===== config.mk =====
export PLATFORM = asap7
export DESIGN_NAME = frame_result_controller
export DESIGN_NICKNAME = d
export VERILOG_FILES = /design/src/rtl/frame_result_controller.sv
export SDC_FILE = /design/constraint.sdc
export NUM_CORES = 1
export LEC_CHECK = 0
export ABC_AREA = 1
export BUFFER_PORTS_ARGS = -buffer_cell BUFx4_ASAP7_75t_R
export CAP_MARGIN = 20
export CORE_ASPECT_RATIO = 1.5
export CORE_MARGIN = 0.75
export CORE_UTILIZATION = 61
export CORNER = BC
export DETAILED_ROUTE_END_ITERATION = 12
export MAX_ROUTING_LAYER = M5
export PLACE_DENSITY = 0.82
export SKIP_LAST_GASP = 1
export SLEW_MARGIN = 40
export SYNTH_ARGS = -nofsm -noshare
export SYNTH_HDL_FRONTEND = slang
export SYNTH_SLANG_ARGS = --single-unit

===== constraint.sdc =====
# times in ps, capacitances in fF
create_clock -name CLK -period 295 [get_ports CLK]
set_input_delay 14.75 -clock CLK [delete_from_list [all_inputs] [get_ports CLK]]
set_output_delay 14.75 -clock CLK [all_outputs]
set_load 5 [all_outputs]

===== src/rtl/frame_result_controller.sv =====
// frame_result_controller: confirms per-frame colour results over CONFIRM_FRAMES frames and sends each
// change of the stable result to the Arduino over a 4-phase REQ/ACK handshake. Define RESULT_TIMEOUT_EN to add an ACK timeout.
module frame_result_controller #(
   parameter int CONFIRM_FRAMES = 3,
   parameter int ACK_TIMEOUT    = 50000
) (
   input  logic       CLK,
   input  logic       RESET_N,
   input  logic       VGA_VSYNC_NEG,
   input  logic [1:0] FRAME_RESULT,
   input  logic       ARD_ACK,
   output logic       ARD_REQ,
   output logic [1:0] ARD_DATA,
   output logic [1:0] STABLE_RESULT,
   output logic       BUSY,
   output logic       TIMEOUT_ERR
);
   localparam logic [1:0] ST_IDLE    = 2'd0;
   localparam logic [1:0] ST_SEND    = 2'd1;
   localparam logic [1:0] ST_RELEASE = 2'd2;
   localparam logic [3:0] CONFIRM_N  = 4'(CONFIRM_FRAMES);

   if (CONFIRM_FRAMES < 1 || CONFIRM_FRAMES > 15) begin : g_bad_confirm
      $error("CONFIRM_FRAMES must be 1..15");
   end
   if (ACK_TIMEOUT < 1 || ACK_TIMEOUT > 65535) begin : g_bad_timeout
      $error("ACK_TIMEOUT must be 1..65535");
   end

   logic       vs_d_reg;
   logic       samp_stb_reg;
   logic       ack_meta_reg;
   logic       ack_s_reg;
   logic [1:0] cand_reg;
   logic [3:0] cnt_reg;
   logic [1:0] stable_reg;
   logic       pending_reg;
   logic [1:0] state_reg;
   logic       ard_req_reg;
   logic [1:0] ard_data_reg;
   logic       fall;
   logic [1:0] sample;
   logic       confirm;
   logic       launch;
   logic       tmo_abort;

   assign fall    = vs_d_reg & ~VGA_VSYNC_NEG;
   assign sample  = (FRAME_RESULT == 2'b11) ? 2'b00 : FRAME_RESULT;
   // cnt_reg already holds the post-strobe count, so confirm lands one edge after the strobe
   assign confirm = (cnt_reg == CONFIRM_N) && (cand_reg != stable_reg);
   assign launch  = (state_reg == ST_IDLE) && pending_reg;

   always_ff @(posedge CLK or negedge RESET_N) begin
      if (!RESET_N) begin
         vs_d_reg     <= 1'b0;
         samp_stb_reg <= 1'b0;
         ack_meta_reg <= 1'b0;
         ack_s_reg    <= 1'b0;
         cand_reg     <= 2'b00;
         cnt_reg      <= 4'd0;
         stable_reg   <= 2'b00;
         pending_reg  <= 1'b0;
      end else begin
         vs_d_reg     <= VGA_VSYNC_NEG;
         samp_stb_reg <= fall;
         ack_meta_reg <= ARD_ACK;
         ack_s_reg    <= ack_meta_reg;
         if (samp_stb_reg) begin
            if (sample == cand_reg) begin
               if (cnt_reg != CONFIRM_N) cnt_reg <= cnt_reg + 4'd1;
            end else begin
               cand_reg <= sample;
               cnt_reg  <= 4'd1;
            end
         end
         if (confirm) stable_reg <= cand_reg;
         // a confirm coinciding with a launch keeps pending set so the newer value follows
         if (confirm)     pending_reg <= 1'b1;
         else if (launch) pending_reg <= 1'b0;
      end
   end

`ifdef RESULT_TIMEOUT_EN
   localparam logic [15:0] TMO_LAST = 16'(ACK_TIMEOUT - 1);
   logic [15:0] tmo_cnt_reg;
   logic        timeout_err_reg;

   assign tmo_abort   = (state_reg == ST_SEND) && !ack_s_reg && (tmo_cnt_reg == TMO_LAST);
   assign TIMEOUT_ERR = timeout_err_reg;

   always_ff @(posedge CLK or negedge RESET_N) begin
      if (!RESET_N) begin
         tmo_cnt_reg     <= 16'd0;
         timeout_err_reg <= 1'b0;
      end else begin
         if (launch)                      tmo_cnt_reg <= 16'd0;
         else if (state_reg == ST_SEND)   tmo_cnt_reg <= tmo_cnt_reg + 16'd1;
         if (tmo_abort) timeout_err_reg <= 1'b1;
      end
   end
`else
   assign tmo_abort   = 1'b0;
   assign TIMEOUT_ERR = 1'b0;
`endif

   always_ff @(posedge CLK or negedge RESET_N) begin
      if (!RESET_N) begin
         state_reg    <= ST_IDLE;
         ard_req_reg  <= 1'b0;
         ard_data_reg <= 2'b00;
      end else begin
         case (state_reg)
            ST_IDLE: begin
               if (pending_reg) begin
                  ard_data_reg <= stable_reg;
                  ard_req_reg  <= 1'b1;
                  state_reg    <= ST_SEND;
               end
            end
            ST_SEND: begin
               if (ack_s_reg) begin
                  ard_req_reg <= 1'b0;
                  state_reg   <= ST_RELEASE;
               end else if (tmo_abort) begin
                  ard_req_reg <= 1'b0;
                  state_reg   <= ST_IDLE;
               end
            end
            ST_RELEASE: begin
               if (!ack_s_reg) state_reg <= ST_IDLE;
            end
            default: state_reg <= ST_IDLE;
         endcase
      end
   end

   assign ARD_REQ       = ard_req_reg;
   assign ARD_DATA      = ard_data_reg;
   assign STABLE_RESULT = stable_reg;
   assign BUSY          = (state_reg != ST_IDLE);
endmodule


## Word level (Yosys, flattened, before mapping)

Cells that the tools add are included.
W data, S select, Z words.

| word-level totals | value |
|---|---|
| bits in registers | 18 |
| bits in latches | 0 |
| RAM bits | 0 |
| memory bits (read-only) | 0 |
| bits of input ports | 6 |
| output and inout bits | 7 |
| word-level logic and storage cells | 49 |
| memories | 0 |

| operators by class | value |
|---|---|
| add/subtract/negate cells | 1 |
| multipliers | 0 |
| div/mod/pow operators | 0 |
| $lt $le $gt $ge | 0 |
| eq/ne operators | 11 |
| shift-type cells | 0 |
| mux-type cells | 12 |
| bitwise gates (word level) | 3 |
| reductions and logical operators | 11 |

Operator list:

| kind | count |
|---|---|
| $mux W2 | 4 |
| $mux W4 | 2 |
| $ne A2 B2 Y1 const B | 3 |
| $pmux W2 S3 | 1 |
| $reduce_and A2 Y1 | 3 |
| $reduce_and A3 Y1 | 2 |
| $reduce_bool A2 Y1 | 3 |
| $add A4 B1 Y4 const B | 1 |
| $eq A2 B2 Y1 const B | 2 |
| $eq A4 B2 Y1 const B | 1 |
| $mux W1 | 4 |
| $ne A4 B2 Y1 const B | 1 |
| $eq A2 B1 Y1 const B | 1 |
| $eq A2 B2 Y1 | 1 |
| $logic_and A1 B1 Y1 | 2 |
| $logic_not A2 Y1 | 1 |
| $ne A2 B1 Y1 const B | 1 |
| $ne A2 B2 Y1 | 1 |
| $not A1 Y1 | 2 |
| $pmux W1 S2 | 1 |
| $and A1 B1 Y1 | 1 |

## Depth between registers and ports, before layout

Gate-level depths: netlist of run 1.

| depth | value |
|---|---|
| word-level depth | 5 |
| gate-level depth with buffers | 7 |
| gate-level depth less buffers | 6 |

## Worst setup path before layout of run 1

Ideal clock, no wire load.

| timing path | value |
|---|---|
| path type | register to register |
| start | reg cand_reg[0] |
| end | reg cnt_reg[1] |
| setup time | 15.1 ps |
| data arrival time | 140.0 ps |
| required time | 279.9 ps |
| slack | 139.9 ps |
| stages on the path, launching flop included | 7 |
| clock period less this slack | 155.1 ps |
| path through | DFFASRHQNx1 > INVx1 > OAI21x1 > NAND2x2 > OAI21x1 > NAND3x1 > NAND2x1 |

| between the ends | value |
|---|---|
| word-level cells in the longest chain between the ends | 3 |

RTL lines:

| element | RTL line | source |
|---|---|---|
| start: declaration | 34 | `logic [1:0] cand_reg;` |
| start signal: assignment | 72 | `cand_reg <= sample;` |
| $eq A2 B2 Y1 * | 69 | `if (sample == cand_reg) begin` |
| $ne A2 B1 Y1 (no line) | - |  |
| $reduce_and A2 Y1 (no line) | - |  |
| end signal: assignment | 70 | `if (cnt_reg != CONFIRM_N) cnt_reg <= cnt_reg + 4'd1;` |
| end: declaration | 35 | `logic [3:0] cnt_reg;` |

Mark *: on every way between the ends. The rest lies on a longest branch, timed or not.
A chain may end at the register's enable or synchronous reset.

## Final worst setup path of run 1

Same ends and word-level chain as after synthesis.

==> impl_summary.txt, run 1 <==
----------------------------------------------------
[Logic synthesis]
  Main combinational cell family by area after synthesis ... simple AND/OR/NAND/NOR gates
  Share of synthesized cell area in and, or, nand and nor gates ... 21.95%
  Post-synthesis cell count ... 103
  Fraction of synthesized cell area in xor and xnor cells ... 6.496%
  Complex-gate fraction of the synthesized area ... 15.26%
  Number of distinct library cells after synthesis ... 22
  Synthesized-area fraction occupied by adder cells ... 0%
  Post-Syn Area ... 14.81 sq um
  Share of the yosys chip area belonging to registers ... 46.06%
  Average cell area after synthesis ... 0.1438 sq um
  Ys Warns ... 1
  Number of synthesized register bits ... 18

[Min path]
  Tightest Hold Check Type ... in -> reg

[Routing]
  M4 Routed Length ... 11 um
  Wire length on M2 ... 67 um
  Detailed-router iteration count before antenna repair ... 2
  Total via count in the routed design ... 888
  Average detailed-routed wire length per instance ... 1.137 um
  Final antenna-violating net count ... 0
  Detailed-route wire length ... 207 um
  DRC violation total after the first TritonRoute iteration ... 5
  DRC violation count after routing ... 0
  M3 routed WL ... 118 um
  Via density per instance ... 4.879

[Placed design]
  Placed wire-length estimate after detailed placement ... 170.1 um
  Placer Congestion ... 0.5852
  Number of buffer cells added on primary ports ... 11

[Global route]
  Maximum number of pins on one net before global-route repair ... 19
  Global-route wire length before repair ... 379 um
  Overall routing resource usage ... 9.613%
  Vias in the first global route ... 954
  Total overflow reported by the global router ... 0

[Clock tree]
  Clk buf depth ... 2
  Clock root buffer ... BUFx2_ASAP7_75t_R
  Count of hold buffers inserted by post-cts repair ... 6
  Sink count of the clock tree ... 18
  Post-cts resize count ... 0
  Number of buffers created by CTS ... 3
  Number of setup buffers added after CTS ... 0
  Number of H-tree levels ... 1
  Clock-pin slew of the registers on the worst-case setup and hold paths ... 23 ps
  TritonCTS clock tree ... done
  Latest clock arrival within the worst-skew pair ... 33 ps

[Power]
  Highest ir drop seen on vdd ... 0.009505 V
  Power density relative to cell area ... 23180 mW/mm^2
  Final Total Pwr ... 427.2 uW
  Pleak ... 0.008580 uW

[Layout]
  Flip-flop count of the largest register, all copies and words added ... 4
  Antenna cells ... 0
  Number of nets in the finished design ... 145
  Commonest non-fill, non-tap cell in the layout ... INVx1_ASAP7_75t_R
  Layout Area Growth over Synthesis ... 24.41%
  Commonest non-fill, non-tap cells in the layout ... INVx1_ASAP7_75t_R (19), DFFASRHQNx1_ASAP7_75t_R (18), TIEHIx1_ASAP7_75t_R (18)
  Fraction of layout instances using a drive strength above 1 ... 26.09%

[Die]
  I/O Pins ... 13
  Die ar. ... 41.62 sq um
  Y dimension of the die ... 7.535 um
  Number of rows in the core area ... 22
  Die width ... 5.523 um
  Effective utilization at floorplan ... 62.41%
  Total core area ... 23.74 sq um

[Flow run]
  Total of max-cap violations ... 0

[Setup path]
  Largest stage delay, worst path ... 56 ps
  Crit path max-delay cell type ... DFFASRHQNx1_ASAP7_75t_R
  WP buf/inv ... 1
  Crit path arrival time ... 189 ps
  Endpoint required time on the critical path ... 315 ps
  Chain of cells forming the critical path ... INVx1 > OAI21x1 > NAND2x2 > OAI21x1 > NAND3x1 > NAND2x1
  Critical path's top delay family ... flip-flops
  Sort of element at the end of the critical path ... flip-flop
  Kind of launch point of the worst setup path ... flip-flop
  Critical setup path kind ... reg -> reg
  Most frequent CP cell ... OAI21x1_ASAP7_75t_R
  Maximum fanout encountered on the critical timing path ... 7

[Timing]
  Accumulated negative setup slack ... 0 ps
  Max Freq ... 5903 MHz
  Final worst path period share ... 57.42%
  Worst Skew ... 2.896 ps
  Final hold viol count ... 0
  Normalized max-slew margin ... 82.47%
  Shortest period the worst path allows ... 169.4 ps
  Setup repair after global routing missed its margin ... no
  Actual transition at the worst max-transition pin ... 56.08 ps
  Number of setup violations in the final report ... 0
  Final Max Tran Viols ... 0

[Run status]
  Result of the run ... completed

----------------------------------------------------
## power breakdown
part / switching, uW / leakage, uW / internal [uW]
sequential: 29.3 / 0.00200 / 118
clock: 28.1 / 0.000283 / 29.0
combinational: 119 / 0.00630 / 105
total: 176 / 0.00858 / 251
## Yosys cell counts
library cell | instances | area share [%]
AO21x1_ASAP7_75t_R | 6 | 3.5
XNOR2x2_ASAP7_75t_R | 1 | 1.1
BUFx2_ASAP7_75t_R | 1 | 0.49
BUFx6f_ASAP7_75t_R | 2 | 2.0
TIEHIx1_ASAP7_75t_R | 1 | 0.30
XOR2x2_ASAP7_75t_R | 5 | 5.4
NAND2x1_ASAP7_75t_R | 6 | 3.5
INVx8_ASAP7_75t_R | 1 | 0.98
AND2x4_ASAP7_75t_R | 1 | 0.98
NAND3x1_ASAP7_75t_R | 2 | 2.2
NOR3x1_ASAP7_75t_R | 1 | 1.1
INVx1_ASAP7_75t_R | 19 | 5.6
AND2x2_ASAP7_75t_R | 2 | 1.2
OA21x2_ASAP7_75t_R | 1 | 0.69
NAND2x2_ASAP7_75t_R | 3 | 3.0
NOR2x1_ASAP7_75t_R | 11 | 6.5
OAI21x1_ASAP7_75t_R | 10 | 7.9
AOI21x1_ASAP7_75t_R | 4 | 3.1
INVx4_ASAP7_75t_R | 1 | 0.59
TIELOx1_ASAP7_75t_R | 1 | 0.30
AND3x1_ASAP7_75t_R | 6 | 3.5
DFFASRHQNx1_ASAP7_75t_R | 18 | 46
## metal layers
layer  track usage (%)  part of all wire (%)  vias to the layer above
M1                   -                     -                      363
M2               13.89                    32                      486
M3               16.21                    57                       29
M4               2.298                   5.3                       10
M5               3.313                   4.3                        0
M6                   -                     0                        0
M7                   -                     0                        -
## stage by stage
step | instances | utilization [%] | hold WS [ps] | cell area, sq um | setup WS, ps
after floorplan | 120 | - | -2.154 | 15.56 | 139.9
after global placement | 172 | 74.14 | 20.99 | 17.60 | 131.6
after detailed placement | 172 | 74.14 | 21.16 | 17.60 | 130.1
after CTS | 182 | 77.64 | 1.820 | 18.43 | 125.7
after global routing | 182 | 77.64 | 0.5013 | 18.43 | 116.9
final | 182 | 77.64 | 2.518 | 18.43 | 125.6
## cell families (layout without fill, tap and decap cells)
group | after synthesis | in the layout
AOI/OAI and AO/OA | 21 | 21
xor gates and xnor gates | 6 | 6
buffers and inverters | 24 | 42
DFF | 18 | 18
other | 2 | 19
and+or+nand+nor | 32 | 32
## cell type report
type	count	area, sq um
Tie cell	19	0.8311
Fill cell	123	5.307
Inverter	21	1.064
Sequential cell	18	6.823
Tap cell	44	1.283
Multi-Input combinational cell	59	6.474
Timing Repair Buffer	17	1.560
Clock buffer	4	0.3937
## tightest hold or removal path, delay by kind of cell
family                 cells  cell delay (ps)
buffers and inverters      2               27
AND/OR/NAND/NOR            1                7
## final timing paths
check                                           to  depth (start not counted)                    start  slack [ps]
min                         samp_stb_reg$_DFF_PN0_                          3            VGA_VSYNC_NEG           3
min reg2reg                    ack_s_reg$_DFF_PN0_                          1   ack_meta_reg$_DFF_PN0_          31
min in group asynchronous      ack_s_reg$_DFF_PN0_                          3                  RESET_N          14
max reg2reg                 cnt_reg[1]$_DFFE_PN0P_                          6  cand_reg[0]$_DFFE_PN0P_         126
max in group asynchronous  cand_reg[1]$_DFFE_PN0P_                          3                  RESET_N         270
max                         cnt_reg[1]$_DFFE_PN0P_                          6  cand_reg[0]$_DFFE_PN0P_         126
Note: power is estimated with default switching activity, not from simulation.
==> run 2: changes to the inputs <==
CORE_UTILIZATION = 57   (was 61)
PLACE_DENSITY = 0.78   (was 0.82)
clock period = 180 ps   (was 295 ps; I/O delays follow)
==> run 2 against run 1 <==
Against the previous run: clock-buffer cell count shrank 1; sequential power up 65%; via count rose by 0.45%; critical endpoint unchanged; sequential share of layout area is 0.35 points higher; total power up 58%.
==> impl_summary.txt, run 2 (same netlist as run 1, synthesis figures left out) <==
----------------------------------------------------
[Run status]
  Result of the run ... completed

[Layout]
  Post-layout instance count excluding filler cells ... 181 (-0.55%)
  Flip-flop count of the largest register, all copies and words added ... 4 (unchanged)
  Layout Area Growth over Synthesis ... 23.23%
  Antenna cells ... 0 (unchanged)
  Commonest non-fill, non-tap cell in the layout ... INVx1_ASAP7_75t_R
  Fraction of layout instances using a drive strength above 1 ... 25.55% (-0.54 points)
  Number of nets in the finished design ... 145 (unchanged)
  Commonest non-fill, non-tap cells in the layout ... INVx1_ASAP7_75t_R (19), DFFASRHQNx1_ASAP7_75t_R (18), TIEHIx1_ASAP7_75t_R (18)

[Routing]
  Wire length on M2 ... 68 um (+1.5%)
  Uppermost layer routed ... M5
  Detailed-route wire length ... 214 um (+3.4%)
  Via density per instance ... 4.928 (+1.0%)
  M3 routed WL ... 126 um (+6.8%)
  DRC violation total after the first TritonRoute iteration ... 23 (+18)
  Average detailed-routed wire length per instance ... 1.182 um (+4.0%)
  Total via count in the routed design ... 892 (+0.45%)
  Detailed-router iteration count before antenna repair ... 2 (unchanged)
  Final antenna-violating net count ... 0 (unchanged)
  DRC violation count after routing ... 0 (unchanged)
  M4 Routed Length ... 12 um (+9.1%)

[Power]
  Power share of the clock group ... 9.7% (-3.7 points)
  Design internal power ... 387.2 uW (+54%)
  Share of power burned in registers ... 35.9% (+1.5 points)
  Share of total power in combinational logic ... 54.4% (+2.2 points)
  Proportion of total power due to net switching ... 42.58% (+1.4 points)
  Pleak ... 0.008428 uW (-1.8%)
  Power density relative to cell area ... 36940 mW/mm^2 (+59%)
  Highest ir drop seen on vdd ... 0.01294 V (+36%)
  Net switching power ... 287.2 uW (+63%)

[Min path]
  End point of the worst hold path ... cand_reg[1]$_DFFE_PN0P_
  Start point of the worst min-delay path ... FRAME_RESULT[1]
  Tightest Hold Check Type ... in -> reg
  Hold path cells ... 3 (unchanged)

[Timing]
  Shortest period the worst path allows ... 168.4 ps (-1.032 ps)
  Normalized max-slew margin ... 81.86% (-0.62 points)
  Max Freq ... 5939 MHz (+0.61%)
  Number of setup violations in the final report ... 0 (unchanged)
  Accumulated negative setup slack ... 0 ps (unchanged)
  Final worst path period share ... 93.54% (+36 points)
  Actual transition at the worst max-transition pin ... 58.05 ps (+1.971 ps)
  Final hold viol count ... 0 (unchanged)
  Final Max Tran Viols ... 0 (unchanged)
  Setup repair after global routing missed its margin ... no
  Worst Skew ... 2.271 ps (-0.6250 ps)

[Setup path]
  Reg2reg start ... cand_reg[0]$_DFFE_PN0P_
  Kind of launch point of the worst setup path ... flip-flop
  Flop-to-flop setup slack ... 12 ps (-114 ps)
  Chain of cells forming the critical path ... INVx1 > OAI21x1 > NAND2x2 > OAI21x1 > NAND3x1 > NAND2x1
  WP buf/inv ... 1 (unchanged)
  Crit path arrival time ... 188 ps (about the same)
  R2r worst-path depth ... 6 (unchanged)
  Crit path max-delay cell type ... DFFASRHQNx1_ASAP7_75t_R
  Endpoint required time on the critical path ... 199 ps (-115 ps)
  Most frequent CP cell ... OAI21x1_ASAP7_75t_R
  Critical path's top delay family ... flip-flops
  Critical setup path kind ... reg -> reg
  Sort of element at the end of the critical path ... flip-flop
  Maximum fanout encountered on the critical timing path ... 7 (unchanged)
  Largest stage delay, worst path ... 56 ps (about the same)
  Reg-to-reg critical path endpoint ... cnt_reg[1]$_DFFE_PN0P_

[Global route]
  Overall routing resource usage ... 9.463% (-0.15 points)
  Vias in the first global route ... 920 (-3.6%)
  Maximum number of pins on one net before global-route repair ... 19 (unchanged)
  Total overflow reported by the global router ... 0 (unchanged)
  Global-route wire length before repair ... 380 um (+0.26%)

[Clock tree]
  Clock root buffer ... BUFx2_ASAP7_75t_R
  TritonCTS clock tree ... done
  Clk buf depth ... 2 (unchanged)
  Sink count of the clock tree ... 18 (unchanged)
  Number of H-tree levels ... 1 (unchanged)
  Number of buffers created by CTS ... 3 (unchanged)
  Latest clock arrival within the worst-skew pair ... 32 ps (about the same)
  Clock-pin slew of the registers on the worst-case setup and hold paths ... 21 ps (-2 ps)

[Die]
  I/O Pins ... 13 (unchanged)
  Total core area ... 24.38 sq um (+2.7%)
  Effective utilization at floorplan ... 60.76% (-1.6 points)
  Y dimension of the die ... 7.743 um (+2.8%)
  Die width ... 5.662 um (+2.5%)
  Die ar. ... 43.84 sq um (+5.3%)
  Number of rows in the core area ... 22 (unchanged)

[Placed design]
  # placed instances ... 172 (unchanged)
  Number of buffer cells added on primary ports ... 11 (unchanged)
  Placer Congestion ... 0.5773 (-1.3%)
  Placed wire-length estimate after detailed placement ... 176.2 um (+3.6%)

[Flow run]
  Total of max-cap violations ... 0 (unchanged)

----------------------------------------------------
==> run 2: per-stage QoR <==
stage	worst slack [ps]	instance area [sq um]	hold WS [ps]	power, uW	util (%)
finish	11.63	18.25	1.500	674.4	74.88
global route	2.938	18.25	0.7138	701.3	74.88
CTS	11.24	18.25	1.488	676.7	74.88
detailed placement	14.51	17.60	15.29	611.2	72.19
global placement	15.65	17.60	15.25	605.5	72.19
floorplan	24.93	15.56	-7.904	544.5	-
==> run 2: final cells by class <==
type / count / area (sq um)
clock buffer: 3 / 0.2187
timing repair buffer: 17 / 1.560
tap: 44 / 1.283
inverter: 21 / 1.064
multi-input combinational: 59 / 6.474
fill: 121 / 6.124
tie: 19 / 0.8311
sequential: 18 / 6.823
==> run 2: power groups by stage <==
stage	Sequential, uW	Combinational, uW	Clock (uW)
global placement	245	361	0
CTS	243	368	65.7
detailed placement	247	364	0
global route	247	383	71.9
floorplan	240	304	0
finish	242	367	65.6
==> run 2: worst max-delay path by stage <==
| stage | startpoint | to | slack [ps] | cells after the start |
|---|---|---|---|---|
| after floorplan | cand_reg[0]$_DFFE_PN0P_ | cnt_reg[1]$_DFFE_PN0P_ | 25 | 6 |
| after global placement | cand_reg[0]$_DFFE_PN0P_ | cnt_reg[1]$_DFFE_PN0P_ | 16 | 6 |
| after detailed placement | cand_reg[0]$_DFFE_PN0P_ | cnt_reg[1]$_DFFE_PN0P_ | 15 | 6 |
| after CTS | cand_reg[0]$_DFFE_PN0P_ | cnt_reg[1]$_DFFE_PN0P_ | 11 | 6 |
| after global routing | cand_reg[0]$_DFFE_PN0P_ | cnt_reg[1]$_DFFE_PN0P_ | 3 | 6 |
| final | cand_reg[0]$_DFFE_PN0P_ | cnt_reg[1]$_DFFE_PN0P_ | 12 | 6 |
==> run 2: layer usage <==
| metal | track usage [%] | up-vias |
|---|---|---|
| M6 | - | 0 |
| M4 | 1.066 | 9 |
| M2 | 13.61 | 493 |
| M7 | - | - |
| M1 | - | 362 |
| M5 | 3.030 | 0 |
| M3 | 16.97 | 28 |
==> run 2: repair_timing <==
action	CTS	global route
setup buffers	0	0
resized for setup	0	0
hold buffers	6	0
endpoints found under the hold margin	21	0
==> run 2: worst reg2reg max path, stage by stage, from the launching register on <==
cell	delay [ps]
DFFASRHQNx1_ASAP7_75t_R	56
INVx1_ASAP7_75t_R	21
OAI21x1_ASAP7_75t_R	12
NAND2x2_ASAP7_75t_R	12
OAI21x1_ASAP7_75t_R	31
NAND3x1_ASAP7_75t_R	12
NAND2x1_ASAP7_75t_R	12
==> run 3: changes to the inputs <==
CORE_MARGIN = 1.5   (was 0.75)
CORE_UTILIZATION = 52   (was 57)
PLACE_DENSITY = 0.75   (was 0.78)
clock period = 150 ps   (was 180 ps; I/O delays follow)
==> run 3 against run 2 <==
Against the previous run: sequential power rose by 15%; critical endpoint is now cand_reg[0]$_DFFE_PN0P_; highest routed layer unchanged; register-to-register slack got worse by 11 ps; clock-buffer cell count rose by 1; final area rose by 10%; die area rose by 60%; final cell count rose by 12%; routed wire length rose by 12%; sequential share of layout area fell by 3.4 points; combinational power rose by 50%; clock skew rose by 0.26 ps; non-clock buffer count rose by 18; clock power rose by 72%.
==> impl_summary.txt, run 3 (same netlist as run 1, synthesis figures left out) <==
----------------------------------------------------
[Power]
  Power density relative to cell area ... 46790 mW/mm^2 (+27%)
  Share of total power in combinational logic ... 58.4% (+4.0 points)
  Highest ir drop seen on vdd ... 0.02533 V (+96%)
  Design internal power ... 571.0 uW (+47%)
  Power share of the clock group ... 12.1% (+2.4 points)
  Net switching power ... 369.7 uW (+29%)
  Share of power burned in registers ... 29.5% (-6.4 points)
  Final Total Pwr ... 940.7 uW (+39%)
  Pleak ... 0.01017 uW (+21%)
  Proportion of total power due to net switching ... 39.30% (-3.3 points)

[Timing]
  Final hold viol count ... 0 (unchanged)
  Normalized max-slew margin ... 81.86% (about the same)
  Shortest period the worst path allows ... 149.6 ps (-18.79 ps)
  Post-Route Hold Slack ... 0.9373 ps (-0.5629 ps)
  Final Max Tran Viols ... 0 (unchanged)
  Setup repair after global routing missed its margin ... yes
  Worst Skew ... 2.533 ps (+0.2619 ps)
  Number of setup violations in the final report ... 0 (unchanged)
  Max Freq ... 6685 MHz (+13%)
  Final worst path period share ... 99.72% (+6.2 points)
  Actual transition at the worst max-transition pin ... 58.04 ps (-0.01126 ps)

[Layout]
  Fin area ... 20.11 sq um (+10%)
  Commonest non-fill, non-tap cells in the layout ... DFFASRHQNx1_ASAP7_75t_R (18), TIEHIx1_ASAP7_75t_R (18), INVx1_ASAP7_75t_R (18)
  Final core area utilization ... 74.95% (about the same)
  Layout Area Growth over Synthesis ... 35.73%
  Antenna cells ... 0 (unchanged)
  Fraction of layout instances using a drive strength above 1 ... 35.26% (+9.7 points)
  Filler instances ... 144 (+19%)
  Number of nets in the finished design ... 163 (+12%)
  Flip-flop count of the largest register, all copies and words added ... 4 (unchanged)

[Die]
  Effective utilization at floorplan ... 55.22% (-5.5 points)
  Die ar. ... 70.16 sq um (+60%)
  Y dimension of the die ... 9.536 um (+23%)
  I/O Pins ... 13 (unchanged)
  Total core area ... 26.83 sq um (+10%)
  Die width ... 7.357 um (+30%)
  Number of rows in the core area ... 23 (+4.5%)

[Min path]
  Start point of the worst min-delay path ... VGA_VSYNC_NEG
  Tightest Hold Check Type ... in -> reg
  Hold path cells ... 3 (unchanged)
  End point of the worst hold path ... vs_d_reg$_DFF_PN0_

[Setup path]
  Sort of element at the end of the critical path ... flip-flop
  Flop-to-flop setup slack ... 0.4 ps (-11 ps)
  Reg-to-reg critical path endpoint ... cand_reg[0]$_DFFE_PN0P_
  Maximum fanout encountered on the critical timing path ... 7 (unchanged)
  Critical setup path kind ... reg -> reg
  Kind of launch point of the worst setup path ... flip-flop
  Crit path arrival time ... 180 ps (-7 ps)
  R2r worst-path depth ... 6 (unchanged)
  Endpoint required time on the critical path ... 181 ps (-19 ps)
  Reg2reg start ... cand_reg[1]$_DFFE_PN0P_

[Placed design]
  Post-placement cell area ... 18.81 sq um (+6.9%)
  Placed wire-length estimate after detailed placement ... 195.7 um (+11%)
  Number of buffer cells added on primary ports ... 11 (unchanged)
  Placer Congestion ... 0.5508 (-4.6%)

[Global route]
  Maximum number of pins on one net before global-route repair ... 19 (unchanged)
  Global-route wire length before repair ... 403 um (+6.1%)
  Total overflow reported by the global router ... 0 (unchanged)
  Overall routing resource usage ... 5.975% (-3.5 points)
  Vias in the first global route ... 1010 (+9.8%)

[Flow run]
  Total of max-cap violations ... 0 (unchanged)

[Routing]
  Detailed-router iteration count before antenna repair ... 2 (unchanged)
  Average detailed-routed wire length per instance ... 1.183 um (about the same)
  Total via count in the routed design ... 957 (+7.3%)
  Detailed-route wire length ... 239 um (+12%)
  DRC violation count after routing ... 0 (unchanged)
  Final antenna-violating net count ... 0 (unchanged)
  DRC violation total after the first TritonRoute iteration ... 9 (-61%)
  Via density per instance ... 4.738 (-3.9%)

[Clock tree]
  Number of buffers created by CTS ... 3 (unchanged)
  Latest clock arrival within the worst-skew pair ... 33 ps (about the same)
  Sink count of the clock tree ... 18 (unchanged)
  Clk buf depth ... 2 (unchanged)
  Clock root buffer ... BUFx2_ASAP7_75t_R
  Number of H-tree levels ... 1 (unchanged)
  TritonCTS clock tree ... done
  Clock-pin slew of the registers on the worst-case setup and hold paths ... 23 ps (+2 ps)

[Run status]
  Result of the run ... completed

----------------------------------------------------
[run 3: changes by cell type in the layout (fill, tap and decap cells not counted)]
cell                before  now
AND2x2_ASAP7_75t_R       2    1
AND2x4_ASAP7_75t_R       1    2
BUFx3_ASAP7_75t_R        0   16
INVx2_ASAP7_75t_R        0    1
INVx1_ASAP7_75t_R       19   18
BUFx8_ASAP7_75t_R        0    1
BUFx2_ASAP7_75t_R        9   11
[run 3: critical path, stage by stage (launching register included)]
cell and delay [ps]:
DFFASRHQNx1_ASAP7_75t_R 54, INVx1_ASAP7_75t_R 16, OAI21x1_ASAP7_75t_R 14, NAND2x2_ASAP7_75t_R 11, OAI21x1_ASAP7_75t_R 23, NAND2x1_ASAP7_75t_R 18
OAI21x1_ASAP7_75t_R 10
[run 3: cell type report]
type | count | area (sq um) | area share [%]
Multi-Input combinational cell | 59 | 6.532 | 32.49
Tap cell | 46 | 1.341 | 6.672
Timing Repair Buffer | 35 | 3.106 | 15.45
Inverter | 21 | 1.079 | 5.366
Tie cell | 19 | 0.8311 | 4.133
Clock buffer | 4 | 0.3937 | 1.958
Sequential cell | 18 | 6.823 | 33.94
[run 3: timing repair]
action                                  4_1_cts  5_1_grt
endpoints found under the hold margin        22        0
resized for setup                             0        1
pin swaps                                     2        6
setup buffers                                 1        2
endpoints found under the setup margin        3        6
hold buffers                                  8        0
[run 3: power by group through the flow]
| stage | sequential (uW) | clock (uW) | combinational, uW |
|---|---|---|---|
| floorplan | 289 | 0 | 365 |
| detailed placement | 286 | 0 | 520 |
| finish | 278 | 113 | 549 |
| global route | 281 | 120 | 572 |
| CTS | 277 | 116 | 534 |
| global placement | 284 | 0 | 513 |
[run 3: how the worst max path moves through the flow]
stage                                   startpoint                      end  cells past startpoint
final                      cand_reg[1]$_DFFE_PN0P_  cand_reg[0]$_DFFE_PN0P_                      6
after global routing       cand_reg[1]$_DFFE_PN0P_   cnt_reg[1]$_DFFE_PN0P_                      6
after CTS                 state_reg[0]$_DFFE_PN0P_                     BUSY                      3
after detailed placement   cand_reg[1]$_DFFE_PN0P_   cnt_reg[1]$_DFFE_PN0P_                      5
after global placement     cand_reg[1]$_DFFE_PN0P_   cnt_reg[1]$_DFFE_PN0P_                      5
after floorplan            cand_reg[1]$_DFFE_PN0P_  cand_reg[0]$_DFFE_PN0P_                      6
[run 3: through the flow]
stage	TNS (ps)	std cells	setup WS (ps)
finish	0	202	0.4189
global placement	0	187	4.691
floorplan	-16.57	120	-3.890
global route	-23.96	202	-5.808
CTS	0	200	0.01932
detailed placement	0	187	0.4540
[run 3: per-layer routing]
metal | track usage, % | wire length (um) | part of all wire [%]
M7 | - | 0 | 0
M6 | - | 0 | 0
M5 | 2.105 | 11 | 4.6
M4 | 1.053 | 11 | 4.6
M3 | 11.02 | 137 | 57
M2 | 7.722 | 79 | 33
